File: src/rtl/col_theta_apply.sv
// -----------------------------------------------------------------------------
// col_theta_apply
//
// Applies the column-parity correction to every slice of the state. For slice
// z the 5-bit column parity C_z (taken from the parity stage) and the parity of
// the previous slice C_{z-1} (wrapping: slice 0 uses slice LINES-1) combine into
//    D[x] = C_z[(x+4)%5] ^ C_{z-1}[(x+1)%5]
// and D[x] is XORed into bit 5*y+x of the slice for every row y. The corrected
// slices are streamed out with one write pulse per slice, every other cycle.
//
// Ports
//    clk          single clock, all state updates on the rising edge
//    rst          synchronous active-high reset
//    start        level run request, sampled only while idle
//    donee        high while the run is finished and start is still held
//    cnt_value    slice-memory read address (memory answers in the same cycle)
//    line_in      slice word read from cnt_value
//    par_addr     parity-memory read address (memory answers in the same cycle)
//    par_in       parity word read from par_addr; only bits [4:0] are used
//    write_enable one-cycle pulse per corrected slice
//    write_addr   slice index belonging to write_value
//    write_value  corrected slice
// -----------------------------------------------------------------------------
module col_theta_apply #(
   parameter int LINES = 64,
   parameter int W     = 25,
   localparam int AW   = $clog2(LINES)
) (
   input  logic          clk,
   input  logic          rst,
   input  logic          start,
   output logic          donee,
   output logic [AW-1:0] cnt_value,
   input  logic [W-1:0]  line_in,
   output logic [AW-1:0] par_addr,
   input  logic [W-1:0]  par_in,
   output logic          write_enable,
   output logic [AW-1:0] write_addr,
   output logic [W-1:0]  write_value
);

   typedef enum logic [2:0] {
      IDLE  = 3'd0,
      PRIME = 3'd1,
      READ  = 3'd2,
      WRITE = 3'd3,
      DONE  = 3'd4
   } state_t;

   localparam logic [AW-1:0] ZERO_Z = AW'(0);
   localparam logic [AW-1:0] ONE_Z  = AW'(1);
   localparam logic [AW-1:0] LAST_Z = AW'(LINES - 1);
   localparam logic [W-1:0]  ZERO_W = W'(0);

   // Correction term per column from the current and previous slice parity.
   function automatic logic [4:0] theta_d(input logic [4:0] cur, input logic [4:0] prv);
      logic [4:0] d;
      d[0] = cur[4] ^ prv[1];
      d[1] = cur[0] ^ prv[2];
      d[2] = cur[1] ^ prv[3];
      d[3] = cur[2] ^ prv[4];
      d[4] = cur[3] ^ prv[0];
      return d;
   endfunction

   // Replicate the per-column term into all five rows (bit 5*y+x gets d[x]).
   function automatic logic [24:0] spread_rows(input logic [4:0] d);
      return {5{d}};
   endfunction

   state_t          state_r;
   state_t          state_nxt_s;
   logic [AW-1:0]   z_r;
   logic [4:0]      prev_r;
   logic            donee_r;
   logic            write_enable_r;
   logic [AW-1:0]   cnt_value_r;
   logic [AW-1:0]   par_addr_r;
   logic [AW-1:0]   write_addr_r;
   logic [W-1:0]    write_value_r;

   logic [4:0]      cur_s;
   logic [4:0]      d_s;
   logic [W-1:0]    corrected_s;
   logic            last_slice_s;

   assign cur_s        = par_in[4:0];
   assign d_s          = theta_d(cur_s, prev_r);
   assign corrected_s  = line_in ^ W'(spread_rows(d_s));
   assign last_slice_s = (z_r == LAST_Z);

   // State register.
   always_ff @(posedge clk) begin
      if (rst) begin
         state_r <= IDLE;
      end else begin
         state_r <= state_nxt_s;
      end
   end

   // Next-state logic; start is only looked at in IDLE and DONE.
   always_comb begin
      state_nxt_s = state_r;
      case (state_r)
         IDLE: begin
            if (start) begin
               state_nxt_s = PRIME;
            end else begin
               state_nxt_s = IDLE;
            end
         end
         PRIME: state_nxt_s = READ;
         READ:  state_nxt_s = WRITE;
         WRITE: begin
            if (last_slice_s) begin
               state_nxt_s = DONE;
            end else begin
               state_nxt_s = READ;
            end
         end
         DONE: begin
            if (!start) begin
               state_nxt_s = IDLE;
            end else begin
               state_nxt_s = DONE;
            end
         end
         default: state_nxt_s = IDLE;
      endcase
   end

   // Datapath and registered outputs. Read addresses are set one edge ahead so
   // they are valid for the whole cycle of the state that uses them.
   always_ff @(posedge clk) begin
      if (rst) begin
         z_r            <= ZERO_Z;
         prev_r         <= 5'd0;
         donee_r        <= 1'b0;
         write_enable_r <= 1'b0;
         cnt_value_r    <= ZERO_Z;
         par_addr_r     <= ZERO_Z;
         write_addr_r   <= ZERO_Z;
         write_value_r  <= ZERO_W;
      end else begin
         case (state_r)
            IDLE: begin
               donee_r        <= 1'b0;
               write_enable_r <= 1'b0;
               if (start) begin
                  // PRIME fetches the last slice's parity for the wrap term.
                  par_addr_r <= LAST_Z;
               end else begin
                  par_addr_r <= ZERO_Z;
               end
            end
            PRIME: begin
               prev_r      <= cur_s;
               z_r         <= ZERO_Z;
               cnt_value_r <= ZERO_Z;
               par_addr_r  <= ZERO_Z;
            end
            READ: begin
               write_value_r  <= corrected_s;
               write_addr_r   <= z_r;
               prev_r         <= cur_s;
               write_enable_r <= 1'b1;
            end
            WRITE: begin
               write_enable_r <= 1'b0;
               if (last_slice_s) begin
                  donee_r     <= 1'b1;
                  cnt_value_r <= ZERO_Z;
                  par_addr_r  <= ZERO_Z;
               end else begin
                  z_r         <= z_r + ONE_Z;
                  cnt_value_r <= z_r + ONE_Z;
                  par_addr_r  <= z_r + ONE_Z;
               end
            end
            DONE: begin
               write_enable_r <= 1'b0;
               if (!start) begin
                  // Returning to IDLE restores every output to its reset value.
                  donee_r       <= 1'b0;
                  z_r           <= ZERO_Z;
                  prev_r        <= 5'd0;
                  write_addr_r  <= ZERO_Z;
                  write_value_r <= ZERO_W;
               end else begin
                  donee_r <= 1'b1;
               end
            end
            default: begin
               z_r            <= ZERO_Z;
               prev_r         <= 5'd0;
               donee_r        <= 1'b0;
               write_enable_r <= 1'b0;
               cnt_value_r    <= ZERO_Z;
               par_addr_r     <= ZERO_Z;
               write_addr_r   <= ZERO_Z;
               write_value_r  <= ZERO_W;
            end
         endcase
      end
   end

   assign donee        = donee_r;
   assign write_enable = write_enable_r;
   assign cnt_value    = cnt_value_r;
   assign par_addr     = par_addr_r;
   assign write_addr   = write_addr_r;
   assign write_value  = write_value_r;

endmodule

File: config.mk
export PLATFORM = ihp-sg13g2
export DESIGN_NAME = col_theta_apply
export DESIGN_NICKNAME = d
export VERILOG_FILES = /design/src/rtl/col_theta_apply.sv
export SDC_FILE = /design/constraint.sdc
export NUM_CORES = 1
export LEC_CHECK = 0
export ABC_AREA = 1
export BUFFER_PORTS_ARGS = -buffer_cell sg13g2_buf_2
export CELL_PAD_IN_SITES_DETAIL_PLACEMENT = 0
export CELL_PAD_IN_SITES_GLOBAL_PLACEMENT = 1
export CORE_ASPECT_RATIO = 2
export CORE_UTILIZATION = 43
export DETAILED_ROUTE_END_ITERATION = 16
export PLACE_DENSITY = 0.89
export SLEW_MARGIN = 10
export SYNTH_ARGS = -nofsm -noshare
export SYNTH_HDL_FRONTEND = slang
export SYNTH_SLANG_ARGS = --single-unit
File: constraint.sdc
create_clock -name clk -period 2.89 [get_ports clk]
set_clock_uncertainty 0.1 [all_clocks]
set_input_delay 0.289 -clock clk [delete_from_list [all_inputs] [get_ports clk]]
set_output_delay 0.289 -clock clk [all_outputs]
set_load 0.01 [all_outputs]
======== Word-level counts from Yosys, hierarchy flattened ========
Cells that the tools add are included.
storage, ports and cells
  flip-flop bits (word level) ............. 59
  input port bits ......................... 53
  output and inout port bits .............. 45
  logic and storage cells ................. 59
operators by class
  add/sub/neg operators ................... 1
  equal/unequal tests ..................... 8
  muxes and demuxes ....................... 20
  bitwise logic cells ..................... 10
  reductions and logical operators ........ 11
operators by type and width
  operator                                                               count
  25-bit case mux with 3 select lines                                    1
  6-bit case mux with 3 select lines                                     3
  25-bit 2-to-1 mux                                                      1
  25-bit bitwise XOR                                                     1
  6-bit 2-to-1 mux                                                       4
  3-bit case mux with 5 select lines                                     1
  5-bit case mux with 3 select lines                                     1
  6-bit case mux with 2 select lines                                     1
  2-bit OR reduction                                                     4
  6-bit by 1-bit adder with 6-bit output, second input constant          1
  3-bit by 2-bit equality test with 1-bit output, second input constant  2
  6-bit equality test, second input constant                             1
  3-bit 2-to-1 mux                                                       2
  2-bit != test, second input constant                                   3
  2-bit AND reduction                                                    3
  3-bit OR reduction                                                     2
  5-bit 2-to-1 mux                                                       1
  1-bit bitwise XOR                                                      5
  1-bit NOT                                                              4
  3-bit by 1-bit equality test with 1-bit output, second input constant  1
  3-bit equality test, second input constant                             1
  3-bit logical NOT                                                      1
  1-bit 2-to-1 mux                                                       3
  1-bit case mux with 3 select lines                                     1
  2 further kinds                                                        2

======== Longest topological paths before layout ========
Gate-level depths: netlist (run 1).
  depth in word-level cells ............... 4
  gate-level depth with buffers ........... 8
  depth with buffers taken out ............ 8

======== Worst setup path after synthesis (run 1) ========
No wires, ideal clock.
  kind .................................... register -> register
  start ................................... register state_r[2]
  end ..................................... register z_r[1]
  library setup time ...................... 0.118 ns
  arrival ................................. 0.873 ns
  required time ........................... 2.672 ns
  slack ................................... 1.799 ns
  cell stages (with the launch flop) ...... 9
  path buffers ............................ 0
  clock period less this slack ............ 1.091 ns
  path through ............................ dfrbpq_1 inv_4 nand2_2 nor2_2 nand4_1 nand3_1 inv_2 nor2_1 nor2_1
between the ends
  longest elaborated chain between the ends .. 4
  elaborated cells on any way between the ends .. 10
  those cells by class .................... eq/ne: 5; mux: 1; bitwise: 1; reduce/logical: 3
ends and longest elaborated chain
  element                                                                                     RTL line  source
  start: declaration                                                                          71        state_t state_r;
  start signal: assignment                                                                    97        state_r <= state_nxt_s;
  3-bit by 2-bit equality test with 1-bit output / 3-bit logical NOT (equally long branches)  145       case (state_r)
  2-bit OR reduction (no line)                                                                --
  1-bit NOT (no line)                                                                         --
  3-bit AND reduction (no line)                                                               --
  end signal: assignment                                                                      175       z_r <= z_r + ONE_Z;
  end: declaration                                                                            73        logic [AW-1:0] z_r;
Parallel ways exist; a longest one is shown, timed or not.
A chain may end at the register's enable or synchronous reset.

======== Worst setup path after layout (run 1) ========
  start ................................... register state_r[1]
  end ..................................... register write_addr_r[1] (netlist: write_addr[1])
between the ends
  longest elaborated chain between the ends .. 4
  elaborated cells on any way between the ends .. 10
  those cells by class .................... eq/ne: 5; mux: 1; bitwise: 1; reduce/logical: 3
ends and longest elaborated chain
  element                                                                                     RTL line  source
  parallel branches: the longest is 4 deep, another holds 6-bit case mux with 3 select lines  --
  end signal: assignment                                                                      164       write_addr_r <= z_r;
  end: declaration                                                                            79        logic [AW-1:0] write_addr_r;
Parallel ways; which one is timed is not known.

==> results.md, run 1 <==
- Status: finished with violations
- Violated checks: fanout limit
- Static Leak: 322.6 nW
- Setup ws final: 1.312 ns
- Clock sinks: 59
- Crit Path Max Fanout: 8
- Via count: 2432
- Core ar.: 11610 um2
- Worst setup path class: flop to flop
- # IOs: 98
- Max-fanout violation count: 1
- Ant diodes: 0
- Largest net degree at the start of global routing: 17
- Final Cycle Share: 54.61%
- Post-synth cell types: 21
- Post-synth top area share: 56.25%
- Most used cell, CP: buf_1
- Clk Latency, worst-skew pair: 0.29 ns
- Metal3 routed WL: 3.777 mm
- Peak supply drop: 3387 uV
- Most common cell after layout, fill and taps aside: nand2_1
- Final setup fails: 0
- Initial antenna violation count: 0
- RD Place Congestion: 0.4820
- Share of layout cells above drive strength 1: 20.93%
- Compound-cell area share of the yosys netlist: 11.75%
- Post-synthesis mux area share: 0%
- Post-Route Utilization: 60.72%
- Dpl hpwl: 8.656 mm
- All-Layer GR Usage: 7.494%
- Detail Route Antenna Nets: 0
- Clock transition at path regs: 0.03 ns
- Crit-path slowest cell: dfrbpq_1
- Final Hold Fails: 0
- Most frequent cells in the layout: nand2_1 (87), buf_2 (77), dfrbpq_1 (59), tiehi (59), a21oi_1 (48)
- Worst slew margin: 84.01%
- Post-Layout Cell Count: 473
- Wl on Metal2: 6.540 mm
- Max Slew Vio Count: 0
- Pre-antenna DRT Iters: 4
- Synthesis-stage register bit count: 59
- Largest stage delay, worst path: 0.21 ns
- Setup TNS: 0 ns
- Total Routed Length: 10.90 mm
- Max_cap viols: 0
- Post-CTS sizing: 0
- Cts hold-fix bufs: 0
- Critical Path Start Type: flop
- Hold crit path type: primary input to flop
- PD cells: 372.4 nW/um2
- Pre-CTS setup slack: 1.312 ns
- Critical path arrival: 1.64 ns
- CTS tree: built
- Cell Rows: 40
- Area grow syn2layout: 37.22%
- Initial core utilization: 44.25%
- Die width: 112.3 um
- Post-CTS setup buffers: 0
- Final #Nets: 523
- Cell Chain, Critical Path: nor2_1 > nand3_1 > nand2_1 > buf_1 > buf_1 > buf_1 > a22oi_1 > nor2_1
- Family with the most delay on the worst path: buffers and inverters
- Root Buffer: buf_8
- RSZ-0062 raised after global routing: no
- Port Buffers: 77
- Synth area leaders: dfrbpq_1 (56%), nand2_1 (12%), xnor2_1 (8.5%), a21oi_1 (8.5%), nor2_1 (2.5%)
- Global-route wire length before repair: 16.81 mm
- Drt wl/cell: 23.04 um
- Largest family of logic cells by synthesized area: simple AND/OR/NAND/NOR gates
- Max Fclk: 633.6 MHz
- CTS Buf Count: 17
- N_taps: 0
- Post-synthesis xor/xnor area fraction: 8.475%
- Req. time, crit path: 2.95 ns
- Buffers and inverters on the worst path: 3
- Post-synthesis cell count: 312
- Placed Cells: 451
- Mapped cell area: 5138 um2
- DRC Markers: 0
- Least-Margin Pin Slew: 0.4010 ns
- Syn avg cell area: 16.47 um2
- Wire length on Metal4: 561 um
- Syn. warnings: 1
- Die area: 21290 um2
- Post-synthesis sequential area ratio: 56.25%
- Die Ht: 189.6 um
- Via-per-instance ratio: 5.142
- Yosys top cell by area: dfrbpq_1
- H-tree levels: 4
- CP endpoint kind: flop
- Vias in the first global route: 2484
- Post-synthesis simple-gate area fraction: 19.67%
- Grt total ovfl: 0
- Min Clock Period, post-route: 1.578 ns
- Initial DRC count: 103
- Worst-case clock buffer depth: 2
-- worst register-to-register path: stages, from the launching register on --
cell	delay [ns]
dfrbpq_1	0.21
nor2_1	0.12
nand3_1	0.13
nand2_1	0.18
buf_1	0.16
buf_1	0.17
buf_1	0.21
a22oi_1	0.09
nor2_1	0.08
-- routing by layer --
layer   track usage [%]  share of wire [%]
Metal5                0               0.18
Metal4           0.3288                5.1
Metal3            9.072                 35
Metal2            22.05                 60
-- path summary, 6_finish.rpt --
kind | start | to | slack (ns) | cells after the start
setup / recovery | state_r[1] | write_addr[1] | 1.31 | 8
hold / removal | rst | cnt_value[1] | 0.05 | 2
setup reg to reg | state_r[1] | write_addr[1] | 1.31 | 8
hold reg to reg | write_value[21] | write_value[21] | 0.20 | 2
-- registers in the layout, indices dropped and copies added (netlist names), 3 cells and up --
signal	count
write_value	25
z_r	6
write_addr	6
prev_r	5
cnt_value	6
par_addr	6
state_r	3
-- synthesized netlist by cell type --
cell      count
a21oi_1      48
xnor2_1      30
inv_1        12
nor2_2        1
nand4_1       6
o21ai_1      10
nor2b_1       3
inv_2         1
tiehi         1
buf_1         6
buf_2         7
nand2_2       1
dfrbpq_1     59
inv_4         1
a22oi_1       6
nor2_1       18
nand2b_1      2
nand2_1      87
nor3_2        1
a21o_1        1
nand3_1      11
-- cell type report --
type | count | area [um2]
Fill cell | 647 | 4561
Sequential cell | 59 | 2890
Multi-Input combinational cell | 225 | 2050
Timing Repair Buffer | 94 | 821.9
Clock buffer | 17 | 749.3
Tie cell | 59 | 428.2
Inverter | 14 | 83.46
Clock inverter | 5 | 27.22
-- logic make-up (layout without fill, tap and decap cells) --
| logic type | Yosys count | count (layout) |
|---|---|---|
| AND/OR/NAND/NOR | 130 | 130 |
| flip-flops | 59 | 59 |
| buffers and inverters | 27 | 130 |
| AO/OA/AOI/OAI | 65 | 65 |
| XOR/XNOR | 30 | 30 |
| other | 1 | 59 |
-- through the flow --
| step | cell area [um2] | total power, mW | hold WS, ns |
|---|---|---|---|
| finish | 7051 | 2.625 | 0.05312 |
| global route | 7051 | 2.720 | 0.05970 |
| CTS | 7051 | 2.645 | 0.04384 |
| detailed placement | 6274 | 1.498 | 0.1962 |
| global placement | 6274 | 1.491 | 0.1920 |
| floorplan | 5559 | 1.395 | 0.1887 |
-- power breakdown --
part	total [mW]	internal (mW)	switching, mW
clock	1.14	0.831	0.307
sequential	1.23	1.20	0.0284
combinational	0.261	0.107	0.154
total	2.63	2.14	0.490
No activity file was read; power rests on OpenSTA's default activity.
==> run 2: changes to the inputs <==
--- a/config.mk
+++ b/config.mk
@@ -10,9 +10,9 @@
 export CELL_PAD_IN_SITES_DETAIL_PLACEMENT = 0
 export CELL_PAD_IN_SITES_GLOBAL_PLACEMENT = 1
 export CORE_ASPECT_RATIO = 2
-export CORE_UTILIZATION = 43
+export CORE_UTILIZATION = 40
 export DETAILED_ROUTE_END_ITERATION = 16
-export PLACE_DENSITY = 0.89
+export PLACE_DENSITY = 0.83
 export SLEW_MARGIN = 10
 export SYNTH_ARGS = -nofsm -noshare
 export SYNTH_HDL_FRONTEND = slang
==> constraint.sdc (replaced) <==
create_clock -name clk -period 1.5 [get_ports clk]
set_clock_uncertainty 0.1 [all_clocks]
set_input_delay 0.15 -clock clk [delete_from_list [all_inputs] [get_ports clk]]
set_output_delay 0.15 -clock clk [all_outputs]
set_load 0.01 [all_outputs]
==> run 2 against run 1 <==
Net effect:
- the flow still finishes with violations (fanout limit)
- register-to-register slack worse by 1.1 ns
- clock-buffer cell count unchanged
- global-route usage shrank 0.16 points
- clock power increased by 92%
- combinational power is 120% higher
- sequential share of layout area fell by 2.9 points
==> results.md, run 2 (synthesized netlist as in run 1, its figures left out) <==
- Die Ht: 195.3 um
- Most used cell, CP: nor2_1
- CTS Buf Count: 17
- Port Buffers: 77
- Max-fanout violation count: 1
- Die width: 115.1 um
- Vias in the first global route: 2671
- Share of layout cells above drive strength 1: 20.59%
- Core ar.: 12650 um2
- Detail Route Antenna Nets: 0
- Max Slew Vio Count: 0
- Crit-path slowest cell: nand4_1
- Clk Latency, worst-skew pair: 0.30 ns
- Hold Slack: 0.01313 ns
- Status: finished with violations
- Peak supply drop: 7140 uV
- Cell Chain, Critical Path: nand2_1 > nor3_2 > nand4_1 > nand3_1 > inv_2 > nor2_1 > nor2_1
- Clock transition at path regs: 0.03 ns
- Critical Path Start Type: flop
- Cell Rows: 42
- Hold crit path type: primary input to flop
- Via count: 2542
- CP endpoint kind: flop
- Global-route wire length before repair: 17.67 mm
- Root Buffer: buf_8
- H-tree levels: 4
- Buffers and inverters on the worst path: 1
- Worst setup path class: flop to flop
- Final #Nets: 555
- DRC Markers: 0
- CTS tree: built
- Die area: 22490 um2
- Pre-antenna DRT Iters: 4
- Post-CTS setup buffers: 0
- Max Fclk: 765.3 MHz
- Initial antenna violation count: 0
- RSZ-0062 raised after global routing: no
- Placed Cells: 455
- # fillers: 666
- Family with the most delay on the worst path: simple AND/OR/NAND/NOR gates
- Final Cycle Share: 87.11%
- Final Hold Fails: 0
- Grt total ovfl: 0
- Largest net degree at the start of global routing: 17
- Least-Margin Pin Slew: 0.3994 ns
- Initial DRC count: 116
- Req. time, crit path: 1.57 ns
- Area grow syn2layout: 47.74%
- Clock sinks: 59
- Static Leak: 370.7 nW
- Max_cap viols: 0
- Via-per-instance ratio: 5.034
- Initial core utilization: 40.62%
- N_taps: 0
- Crit Path Max Fanout: 6
- Worst slew margin: 84.07%
- Violated checks: fanout limit
- RD Place Congestion: 0.4765
- Largest stage delay, worst path: 0.26 ns
- Most frequent cells in the layout: nand2_1 (86), buf_2 (77), dfrbpq_1 (59), tiehi (59), a21oi_1 (48)
- Max reg flops: 25
- Final setup fails: 0
- Drt wl/cell: 22.39 um
- Total Routed Length: 11.31 mm
- Post-Layout Cell Count: 505
- # IOs: 98
- Critical path arrival: 1.38 ns
- Setup TNS: 0 ns
- Worst-case clock buffer depth: 2
- PD cells: 675.3 nW/um2
- Most common cell after layout, fill and taps aside: nand2_1
- All-Layer GR Usage: 7.333%
- Dpl hpwl: 8.713 mm
- Min Clock Period, post-route: 1.307 ns
- Ant diodes: 0
[run 2: cell types whose count changed in the layout (fill, tap and decap cells not counted)]
| cell | delta |
|---|---|
| nand2_2 | +1 |
| inv_2 | +1 |
| nand2_1 | -1 |
| buf_8 | +3 |
| inv_1 | -1 |
| dlygate4sd3_1 | +28 |
| buf_1 | +1 |
[run 2: area by class of cell]
| cell class | instances | area (um2) | share of cell area (%) |
|---|---|---|---|
| clock buffers | 17 | 749.3 | 9.871 |
| tie cells | 59 | 428.2 | 5.641 |
| multi-input cells | 225 | 2054 | 27.06 |
| inverters | 14 | 85.28 | 1.123 |
| repair buffers | 126 | 1357 | 17.88 |
| flip-flops and latches | 59 | 2890 | 38.07 |
| clock inverters | 5 | 27.22 | 0.3585 |
[run 2: report_power, final]
group	switching (mW)	internal, mW	total, mW
logic	0.310	0.266	0.576
registers	0.0554	2.31	2.36
clock network	0.585	1.60	2.19
total	0.951	4.18	5.13
[run 2: path summary, 6_finish.rpt]
| kind | depth (start not counted) | endpoint | from | slack (ns) |
|---|---|---|---|---|
| setup / recovery | 7 | z_r[0] | z_r[1] | 0.19 |
| hold reg to reg | 2 | donee | donee | 0.20 |
| hold / removal | 4 | write_value[9] | line_in[9] | 0.01 |
| setup reg to reg | 7 | z_r[0] | z_r[1] | 0.19 |
[run 2: repair_timing]
action / CTS / global route
resized for setup: 0 / 2
hold endpoints to repair: 32 / 0
setup endpoints to repair: 0 / 2
hold buffers: 28 / 0
[run 2: through the flow]
stage               util (%)  instance area [um2]  total power, mW  worst slack (ns)
floorplan                  -                 5559            2.689            0.4088
global placement       50.22                 6352            2.903            0.2038
detailed placement     50.22                 6352            2.912            0.1651
CTS                    59.97                 7586            5.168            0.1442
global route           60.01                 7591            5.308           0.05755
finish                 60.01                 7591            5.127            0.1933
[run 2: routing by layer]
metal | share of wire, % | routed length (um) | global-route usage [%] | vias to the layer above
Metal5 | 0 | 0 | 0 | -
Metal4 | 3.4 | 386 | 0.4402 | 0
Metal3 | 37 | 4149 | 9.685 | 35
Metal2 | 60 | 6772 | 20.11 | 1110
Metal1 | - | - | - | 1397
[run 2: tightest hold or removal path, cell delays in order]
cell	delay (ns)
buf_2	0.06
xnor2_1	0.07
nand2_1	0.04
a21oi_1	0.05
==> run 3: changes to the inputs <==
--- a/config.mk
+++ b/config.mk
@@ -12,7 +12,8 @@
 export CORE_ASPECT_RATIO = 2
 export CORE_UTILIZATION = 40
 export DETAILED_ROUTE_END_ITERATION = 16
-export PLACE_DENSITY = 0.83
+export PLACE_DENSITY = 0.89
+export REMOVE_ABC_BUFFERS = 1
 export SLEW_MARGIN = 10
 export SYNTH_ARGS = -nofsm -noshare
 export SYNTH_HDL_FRONTEND = slang
==> run 3 against run 2 <==
Net effect:
- the run still ends with fanout limit unresolved
- fmax decreased by 1.2%
- cell area decreased by 0.45%
- clock power about the same
- clock-buffer cell count unchanged
- setup slack got worse by 0.016 ns
- non-clock buffer count decreased by 2
- via count increased by 0.59%
- critical endpoint is now write_value[16]
- largest cell class unchanged
==> results.md, run 3 (synthesized netlist as in run 1, its figures left out) <==
- Status: finished with violations
- Violated checks: fanout limit
- Static Leak: 374.8 nW
- Via-per-instance ratio: 5.083
- Hold Slack: 0.01719 ns
- Total Routed Length: 11.36 mm
- Ant diodes: 0
- Setup TNS: 0 ns
- Port Buffers: 77
- Global-route wire length before repair: 17.70 mm
- Worst-case clock buffer depth: 2
- Area grow syn2layout: 47.07%
- Setup ws final: 0.1775 ns
- Final Hold Fails: 0
- N_taps: 0
- Cell Rows: 42
- Critical path arrival: 1.38 ns
- Most common cell after layout, fill and taps aside: nand2_1
- Pre-antenna DRT Iters: 4
- Crit-path slowest cell: dfrbpq_1
- PD cells: 676.6 nW/um2
- Peak supply drop: 5139 uV
- Max reg flops: 25
- Share of layout cells above drive strength 1: 20.28%
- All-Layer GR Usage: 7.392%
- Least-Margin Pin Slew: 0.3675 ns
- DRC Markers: 0
- Worst slew margin: 85.34%
- Hold crit path type: primary input to flop
- Req. time, crit path: 1.55 ns
- CTS Buf Count: 17
- Cell area after layout: 7557 um2
- Crit Path Max Fanout: 7
- RD Place Congestion: 0.4816
- Worst setup path class: flop to flop
- Area of the multi-input gates: 2050 um2
- Max-fanout violation count: 1
- Post-Route Utilization: 59.74%
- Max_cap viols: 0
- Initial antenna violation count: 0
- Grt total ovfl: 0
- H-tree levels: 4
- Placed Cells: 452
- Clock sinks: 59
- Final Cycle Share: 88.17%
- Max Fclk: 756.1 MHz
- Detail Route Antenna Nets: 0
- Largest stage delay, worst path: 0.22 ns
- Family with the most delay on the worst path: simple AND/OR/NAND/NOR gates
- Sequential Area: 2890 um2
- # IOs: 98
- Core ar.: 12650 um2
- Dpl hpwl: 8.438 mm
- Via count: 2557
- Pre-CTS setup slack: 0.1396 ns
- Buffers and inverters on the worst path: 2
- Largest net degree at the start of global routing: 17
- Die Ht: 195.3 um
- Final setup fails: 0
- Initial DRC count: 142
- Clock transition at path regs: 0.03 ns
- Root Buffer: buf_8
- Vias in the first global route: 2626
- # fillers: 658
- CTS tree: built
- CP endpoint kind: flop
- Most used cell, CP: nand2_1
- Die area: 22490 um2
- Post-Layout Cell Count: 503
- Cell Chain, Critical Path: nor2_1 > nand2_1 > inv_2 > buf_1 > nand2_1 > a21oi_1
- Pwr Total: 5.113 mW
- Final #Nets: 553
- Die width: 115.1 um
- Clk Latency, worst-skew pair: 0.29 ns
- Most frequent cells in the layout: nand2_1 (87), buf_2 (77), dfrbpq_1 (59), tiehi (59), a21oi_1 (48)
- Drt wl/cell: 22.57 um
- RSZ-0062 raised after global routing: no
- Max Slew Vio Count: 0
- Initial core utilization: 40.62%
- Min Clock Period, post-route: 1.323 ns
- Critical Path Start Type: flop
- Placed cell areas: 6305 um2
==> run 3: worst reg2reg max path, stage delays in order (launching register included) <==
cell,delay (ns)
dfrbpq_1,0.22
nor2_1,0.17
nand2_1,0.18
inv_2,0.14
buf_1,0.19
nand2_1,0.09
a21oi_1,0.10
==> run 3: final cells by class <==
type / instances / area share, %
clock buffers: 17 / 9.916
multi-input cells: 225 / 27.13
repair buffers: 124 / 17.55
tie cells: 59 / 5.666
inverters: 14 / 1.128
flip-flops and latches: 59 / 38.25
clock inverters: 5 / 0.3601
==> run 3: path summary, 6_finish.rpt <==
| check | start | endpoint | slack, ns | depth (start not counted) |
|---|---|---|---|---|
| min | line_in[4] | write_value[4] | 0.02 | 4 |
| min reg2reg | donee | donee | 0.20 | 2 |
| max reg2reg | state_r[2] | write_value[16] | 0.18 | 6 |
| max | state_r[2] | write_value[16] | 0.18 | 6 |
==> run 3: what timing repair did <==
item,in CTS,in global routing
setup buffers,0,0
hold buffers,29,0
hold endpoints to repair,28,0
endpoints found under the setup margin,0,8
resized for setup,0,1
==> run 3: report_power, final <==
part / total [mW] / internal [mW] / switching [mW]
logic: 0.558 / 0.253 / 0.305
registers: 2.36 / 2.31 / 0.0551
clock network: 2.19 / 1.60 / 0.590
==> run 3: routing by layer <==
layer	vias up	global-route usage, %	routed length, um
Metal1	1395	-	-
Metal2	1129	21.53	7332
Metal3	33	9.088	3869
Metal4	0	0	153
Metal5	-	0	0
